### src/rtl/seg_display_ctrl.sv
// seg_display_ctrl
// Multiplexed N-digit 7-segment display controller. Scans hex digits onto a
// shared active-low segment bus with decimal points, leading-zero blanking,
// per-digit blink, PWM brightness and an anti-ghost guard at the start of
// each digit slot. New content is captured into pending registers on load and
// only becomes visible at a frame boundary, so a frame never shows a mix of
// old and new values.

module seg_display_ctrl #(
  parameter int NUM_DIGITS       = 4,
  parameter int REFRESH_OVERFLOW = 2**19-1,
  parameter int GUARD_CYCLES     = 16,
  parameter int BRIGHT_BITS      = 4,
  parameter int BLINK_OVERFLOW   = 2**24-1
) (
  input  logic                   clk,
  input  logic                   reset,
  input  logic                   load,
  input  logic [3:0]             number [NUM_DIGITS],
  input  logic [NUM_DIGITS-1:0]  dp,
  input  logic [NUM_DIGITS-1:0]  blink_en,
  input  logic                   blank_lz,
  input  logic [BRIGHT_BITS-1:0] brightness,
  output logic [NUM_DIGITS-1:0]  digit_select,
  output logic [6:0]             led_select,
  output logic                   dp_n,
  output logic                   frame_start
);

  localparam int REFRESH_W = $clog2(REFRESH_OVERFLOW + 1);
  localparam int IDX_W     = $clog2(NUM_DIGITS);
  localparam int BLINK_W   = $clog2(BLINK_OVERFLOW + 1);

  localparam logic [REFRESH_W-1:0] REFRESH_LAST = REFRESH_W'(REFRESH_OVERFLOW);
  localparam logic [REFRESH_W-1:0] GUARD_LIMIT  = REFRESH_W'(GUARD_CYCLES);
  localparam logic [IDX_W-1:0]     IDX_LAST     = IDX_W'(NUM_DIGITS - 1);
  localparam logic [BLINK_W-1:0]   BLINK_LAST   = BLINK_W'(BLINK_OVERFLOW);

  // Scan and timing counters
  logic [REFRESH_W-1:0]   refresh_cnt;
  logic [IDX_W-1:0]       idx;
  logic [BRIGHT_BITS-1:0] pwm_cnt;
  logic [BLINK_W-1:0]     blink_cnt;
  logic                   blink_phase;

  // Content currently being shown
  logic [3:0]             active_num [NUM_DIGITS];
  logic [NUM_DIGITS-1:0]  active_dp;
  logic [NUM_DIGITS-1:0]  active_blink;
  logic                   active_blank_lz;

  // Content waiting for the next frame boundary
  logic [3:0]             pending_num [NUM_DIGITS];
  logic [NUM_DIGITS-1:0]  pending_dp;
  logic [NUM_DIGITS-1:0]  pending_blink;
  logic                   pending_blank_lz;
  logic                   pending_valid;

  // Next-state values of the registered outputs
  logic                   frame_end;
  logic [NUM_DIGITS-1:0]  upper_zero;
  logic [3:0]             cur_digit;
  logic                   lit;
  logic                   lz;
  logic [NUM_DIGITS-1:0]  anode_next;
  logic [6:0]             seg_next;
  logic                   dp_next;
  logic                   frame_start_next;

  // Active-low hex digit to {g,f,e,d,c,b,a} segment pattern
  function automatic logic [6:0] hex_to_seg(input logic [3:0] value);
    logic [6:0] seg;
    case (value)
      4'h0: seg = 7'h40;
      4'h1: seg = 7'h79;
      4'h2: seg = 7'h24;
      4'h3: seg = 7'h30;
      4'h4: seg = 7'h19;
      4'h5: seg = 7'h12;
      4'h6: seg = 7'h02;
      4'h7: seg = 7'h78;
      4'h8: seg = 7'h00;
      4'h9: seg = 7'h10;
      4'hA: seg = 7'h08;
      4'hB: seg = 7'h03;
      4'hC: seg = 7'h46;
      4'hD: seg = 7'h21;
      4'hE: seg = 7'h06;
      default: seg = 7'h0E;
    endcase
    return seg;
  endfunction

  assign frame_end = (idx == IDX_LAST) && (refresh_cnt == REFRESH_LAST);

  // Slot timer, digit index, free-running PWM ramp and blink timebase
  always_ff @(posedge clk) begin
    if (reset) begin
      refresh_cnt <= '0;
      idx         <= '0;
      pwm_cnt     <= '0;
      blink_cnt   <= '0;
      blink_phase <= 1'b0;
    end else begin
      pwm_cnt <= pwm_cnt + 1'b1;
      if (refresh_cnt == REFRESH_LAST) begin
        refresh_cnt <= '0;
        idx         <= (idx == IDX_LAST) ? '0 : idx + 1'b1;
      end else begin
        refresh_cnt <= refresh_cnt + 1'b1;
      end
      if (blink_cnt == BLINK_LAST) begin
        blink_cnt   <= '0;
        blink_phase <= ~blink_phase;
      end else begin
        blink_cnt <= blink_cnt + 1'b1;
      end
    end
  end

  // Capture loads into pending and promote them to active only at frame end;
  // a load landing on the frame-end cycle itself goes straight to active
  always_ff @(posedge clk) begin
    if (reset) begin
      active_num       <= '{default: '0};
      active_dp        <= '0;
      active_blink     <= '0;
      active_blank_lz  <= 1'b0;
      pending_num      <= '{default: '0};
      pending_dp       <= '0;
      pending_blink    <= '0;
      pending_blank_lz <= 1'b0;
      pending_valid    <= 1'b0;
    end else if (frame_end && load) begin
      active_num      <= number;
      active_dp       <= dp;
      active_blink    <= blink_en;
      active_blank_lz <= blank_lz;
      pending_valid   <= 1'b0;
    end else if (load) begin
      pending_num      <= number;
      pending_dp       <= dp;
      pending_blink    <= blink_en;
      pending_blank_lz <= blank_lz;
      pending_valid    <= 1'b1;
    end else if (frame_end && pending_valid) begin
      active_num      <= pending_num;
      active_dp       <= pending_dp;
      active_blink    <= pending_blink;
      active_blank_lz <= pending_blank_lz;
      pending_valid   <= 1'b0;
    end
  end

  // upper_zero[k] is set when digit k and every more-significant digit are zero
  always_comb begin
    logic all_zero;
    all_zero   = 1'b1;
    upper_zero = '0;
    for (int k = NUM_DIGITS - 1; k >= 0; k--) begin
      all_zero      = all_zero && (active_num[k] == 4'h0);
      upper_zero[k] = all_zero;
    end
  end

  // Decide what the current slot drives: anode gating, segments, dp and frame marker
  always_comb begin
    cur_digit        = active_num[idx];
    lit              = (refresh_cnt >= GUARD_LIMIT) &&
                       (pwm_cnt < brightness) &&
                       !(active_blink[idx] && blink_phase);
    lz               = active_blank_lz && (idx != '0) && upper_zero[idx];
    anode_next       = ~({{(NUM_DIGITS-1){1'b0}}, lit} << idx);
    seg_next         = lz ? 7'h7F : hex_to_seg(cur_digit);
    dp_next          = ~active_dp[idx];
    frame_start_next = (idx == '0) && (refresh_cnt == '0);
  end

  // Register every output so the pins never see combinational glitches
  always_ff @(posedge clk) begin
    if (reset) begin
      digit_select <= '1;
      led_select   <= 7'h7F;
      dp_n         <= 1'b1;
      frame_start  <= 1'b0;
    end else begin
      digit_select <= anode_next;
      led_select   <= seg_next;
      dp_n         <= dp_next;
      frame_start  <= frame_start_next;
    end
  end

endmodule
### config.mk
export PLATFORM = asap7
export DESIGN_NAME = seg_display_ctrl
export DESIGN_NICKNAME = d
export VERILOG_FILES = /design/src/rtl/seg_display_ctrl.sv
export SDC_FILE = /design/constraint.sdc
export NUM_CORES = 1
export LEC_CHECK = 0
export BUFFER_PORTS_ARGS = -buffer_cell BUFx3_ASAP7_75t_R
export CAP_MARGIN = 25
export CORE_UTILIZATION = 54
export CORNER = BC
export DETAILED_ROUTE_END_ITERATION = 7
export MAX_ROUTING_LAYER = M5
export PLACE_DENSITY_LB_ADDON = 0.08
export SLEW_MARGIN = 10
export SYNTH_ARGS = -nofsm -noshare
export SYNTH_HDL_FRONTEND = slang
export SYNTH_SLANG_ARGS = --single-unit
### constraint.sdc
# times in ps, capacitances in fF
create_clock -name clk -period 225 [get_ports clk]
set_input_delay 33.75 -clock clk [delete_from_list [all_inputs] [get_ports clk]]
set_output_delay 33.75 -clock clk [all_outputs]
set_load 1 [all_outputs]
Yosys cells after proc, flatten, opt, wreduce, memory -nomap -nowiden:

Memories as Yosys holds them, arrays and structs flattened. A register that Yosys moved wholly into a read port is not among the register bits.
Index checks and enable logic that the tools add are counted.

* multiplexer cells: 24
* reduce and logical (&&, ||, !) cells: 28
* magnitude comparators: 4
* add/subtract/negate cells: 4
* bitwise logic cells: 5
* shifts and indexed selects: 1
* eq/ne operators: 4

Operators with widths (number)
* 16-bit two-way mux: 3
* 4-bit two-way mux: 8
* 24-bit by 1-bit adder with 24-bit output, second input constant: 1
* 24-bit equality test, second input constant: 1
* 19-bit by 1-bit adder with 19-bit output, second input constant: 1
* 19-bit equality test, second input constant: 1
* 19-bit by 5-bit greater-or-equal comparator with 1-bit output, second input constant: 1
* 19-bit logical NOT: 1
* 4-bit logical NOT: 4
* 1-bit logical AND: 12
* 4-bit binary-select mux with 2-bit select: 1
* 1-bit two-way mux: 8
* 2-bit OR reduction: 4
* 1-bit binary-select mux with 2-bit select: 3
* 2-bit nonzero test: 3
* 4-bit by 1-bit adder with 4-bit output, second input constant: 1
* 4-bit less-than comparator: 1
* 4-bit inverter: 1
* 2-bit AND reduction: 2
* 1-bit by 2-bit left shift with 4-bit output: 1
* 3-bit greater-or-equal comparator, second input constant: 1
* 2-bit by 3-bit less-than comparator with 1-bit output, second input constant: 1
* 1-bit inverter: 3
* 2-bit inverter with 3-bit output: 1
* other kinds (6): 6

* word-level logic and storage cells: 94
* memory bits (read-only): 112
* bits in registers: 107
* input bits: 32
* output and inout bits: 13
* memories: 1

Memories
* (name not given): depth 16, bits a word 7, rd ports 1, clocked after memory_dff 1, write ports 0, line 73 `case (value)`

Depth between registers and ports, before layout:

* word-level depth: 8
* mapped depth: 7
* mapped depth without buffers: 5

Least setup slack after synthesis:

OpenSTA, ideal clock, no wires.

* path type: reg2reg
* from: reg refresh_cnt[0]
* to: reg active_blink[0]
* setup time: 15.3 ps
* data arrival time: 215.5 ps
* cell stages (with the launch flop): 8
* path slack: -5.8 ps
* path buffers: 2
* cells stage by stage: DFFHQNx1 > OR5x1 > OR5x1 > OR3x1 > BUFx6f > BUFx12f > NAND2x1 > AO32x2

* cells in the longest elaborated chain, start to end: 5
* elaborated cells between the ends (all ways): 8
* those cells by class: 2 x eq/ne; 1 x mux; 5 x reduce/logical

RTL lines
* from (decl): line 40 `logic [REFRESH_W-1:0] refresh_cnt;`
* from (signal assigned): line 110 `refresh_cnt <= refresh_cnt + 1'b1;`
* 19-bit equality test (*): line 94 `assign frame_end = (idx == IDX_LAST) && (refresh_cnt == REFRESH_LAST);`
* 1-bit logical AND (*): line 94
* 1-bit logical AND (on tied branches): line 134, 146
* 2-bit by 1-bit != test with 1-bit output (no source line) / 2-bit nonzero test (equally long branches)
* 2-bit AND reduction (no source line)
* to (signal assigned): line 137 `active_blink <= blink_en;`
* to (signal assigned): line 149 `active_blink <= pending_blink;`
* to (decl): line 49 `logic [NUM_DIGITS-1:0] active_blink;`

Mark *: on every way between the ends. The rest lies on a longest branch, timed or not.
A chain may end at the register's enable or synchronous reset.

Worst setup path in the final report:

* from: reg refresh_cnt[15]
* to: reg active_num[12] in the netlist's numbering

* cells in the longest elaborated chain, start to end: 5
* elaborated cells between the ends (all ways): 8
* those cells by class: 2 x eq/ne; 1 x mux; 5 x reduce/logical

RTL lines
* 19-bit equality test (*): line 94
* 1-bit logical AND (*): line 94
* 1-bit logical AND (on tied branches): line 134, 146
* 2-bit by 1-bit != test with 1-bit output (no source line) / 2-bit nonzero test (equally long branches)
* 2-bit AND reduction (no source line)
* to (signal assigned): line 135 `active_num <= number;`
* to (signal assigned): line 147 `active_num <= pending_num;`
* to (decl): line 47 `logic [3:0] active_num [NUM_DIGITS];`

Marks and branches as above.

==> metrics <==
status finished, final reports clean; Pleak roughly 63 nW; Root Buffer Master BUFx4; final hold viol count 0; largest net degree at the start of global routing slightly below 50; Core Region between 100 and 150 um^2; vias in the first global route 4867; Clock Pin Slew Worst Setup and Hold Paths 10 ps; Antenna Cells 0; minimum clock period around 220 ps; die span in y between 10 and 15 um; Max clock buf depth 2; ys flop type DFFHQNx1; M4 wire length approximately 70 um; Initial Util between 50% and 60%; cell accounting for the most synthesized area DFFHQNx1; fin nets between 600 and 700; Slew Viols, Final 0; initial DRC count 112; top cells by area, synth DFFHQNx1 (44%), NAND2x1 (8.9%), OA211x2 (5.7%); total power draw 1.870 mW; DRC violation count after routing 0; Ports 45; Yosys reg bits ~110; cts bufs inserted 17; routed length on M3 ~600 um; synthesized area between 70 and 80 um^2; total global-route track usage 10.96%; DP Worst Slack -7.875 ps; Clk Latency, worst-skew pair ~60 ps; routed wire length around 1300 um; total gr overflow 0; syn avg cell area 0.1387 um^2; Placed Cells slightly below 700; Gate Count Post-Synth 545; CP endpoint kind flop; top-area cell type share of the netlist area between 40 and 50%; first-pass GRT wire length about 2100 um; IO buf count 44; post-route insts no fill approximately 750; fin crit share between 90 and 100%; final worst slack roughly 3.4 ps; endpoints failing setup 0; RSZ-0062 raised after global routing no; min-delay worst type in2reg; critical path type reg2reg; via density per instance roughly 6.7; Die X-Extent around 14 um; Max Clock Freq between 4 and 5 GHz; CTS tree built; # Max-Cap Violations 0; area grow syn2layout 19.93%; Critical Path RT roughly 280 ps; Synth Net Count roughly 580; DR WL/cell 1.676 um; gp weighted congestion around 0.56; clk sink count roughly 110; FP Rows 43; CP Launch Type flop; Async S/R FF share, synth 0%; CP arrival around 270 ps; H-tree depth 4; Die ar. 191.2 um^2; share of cells above drive strength 1 roughly 43%; post-route ant nets 0; Ys Warns 1; power per cell area 20640 mW/mm^2; crit-path max FO 13; worst rel slew slack about three quarters; wl on M2 538 um; most common cell after layout, fill and taps aside DFFHQNx1; Worst Skew approximately 4.0 ps; worst slew pin tran 79.09 ps; sequential cell area fraction in the yosys report about 44%; first drt pass iteration count 4; most frequent cells in the layout DFFHQNx1 (113), NAND2x1 (77), BUFx3 (76); Unique masters post-synth 33; Post-DP HPWL around 860 um; peak supply drop about 0.0091 V; via count approximately 5k
==> per-stage QoR <==
step           hold WS (ps)  instance area, um^2  utilization, %  setup TNS, ps
2_1_floorplan         40.15                75.58               -         -58.61
3_3_place_gp          43.05                82.99           60.72         -33.23
3_5_place_dp          43.24                82.99           60.72         -101.0
4_1_cts               1.522                90.38           66.13              0
5_1_grt               1.020                90.63           66.31              0
6_report              4.310                90.63           66.31              0
==> sequential cells by signal, summed over array words and instances (netlist names), 7 cells and up <==
name / cells
blink_cnt: 24
refresh_cnt: 19
active_num: 16
pending_num: 16
led_select: 7
==> where the power goes <==
part	leakage [nW]	total, mW	internal (mW)	switching, mW
clock network	4.88	0.936	0.629	0.307
registers	18.3	0.803	0.787	0.0155
logic	39.3	0.132	0.0780	0.0538
total	62.5	1.87	1.49	0.376
==> critical path, cell delays in order (launching register included) <==
cell and delay [ps]:
DFFHQNx1 43, OR5x1 37, OR5x1 42, OR3x1 30, BUFx6f 21, NAND2x1 11
AO32x2 21
==> layer usage <==
metal  up-vias  track usage (%)  part of all wire, %
M1        2124                -                    -
M2        2681            19.03                   43
M3         175            16.31                   48
M4          44            3.133                  5.7
M5           0            2.689                  3.1
M6           0                -                    0
M7           -                -                    0
==> logic make-up after synthesis <==
family          after synthesis  synth area share (%)
simple gates                238                 28.81
flops                       114                 43.99
compound gates              106                 17.83
buf+inv                      70                 5.904
xor+xnor                     13                 2.778
fa+ha+maj                     4                0.6946
==> path summary, 6_finish.rpt <==
| check | cells after the start | slack, ps | endpoint | startpoint |
|---|---|---|---|---|
| max | 6 | 3 | active_num[12]$_SDFFE_PP0P_ | refresh_cnt[15]$_SDFF_PP0_ |
| min | 3 | 4 | pending_dp[3]$_SDFFE_PP0P_ | dp[3] |
| max reg2reg | 6 | 3 | active_num[12]$_SDFFE_PP0P_ | refresh_cnt[15]$_SDFF_PP0_ |
| min reg2reg | 2 | 43 | active_dp[2]$_SDFFE_PP0P_ | active_dp[2]$_SDFFE_PP0P_ |
==> area by class of cell <==
| cell class | instances | area, um^2 |
|---|---|---|
| repair buffers | 110 | 9.564 |
| multi-input cells | 362 | 38.02 |
| clock buffers | 30 | 5.249 |
| clock inverters | 1 | 0.07290 |
| well taps | 86 | 2.508 |
| fillers | 684 | 46.04 |
| flip-flops and latches | 114 | 33.26 |
| inverters | 44 | 1.954 |
==> Yosys cell counts (5+ instances only) <==
cell type and instances:
OAI21x1 14, OR2x2 38, DFFHQNx1 114, XOR2x2 11
AND2x2 29, AND4x1 9, AO211x2 8, AO21x1 10
AO32x1 19, OR3x1 19, BUFx2 18, OR4x1 9
AOI211x1 5, NOR2x1 10, AO32x2 6, NAND2x1 77
INVx1 44, OR5x1 8, AND3x1 31, OA211x2 37
==> what timing repair did <==
| item | in CTS | in global routing |
|---|---|---|
| hold endpoints to repair | 28 | 1 |
| endpoints found under the setup margin | 13 | 17 |
| pin swaps | 1 | 1 |
| gates cloned | 1 | 0 |
| hold buffers | 27 | 1 |
| resized for setup | 0 | 3 |
| setup buffers | 0 | 1 |
Power figures use the tool's default switching activity.
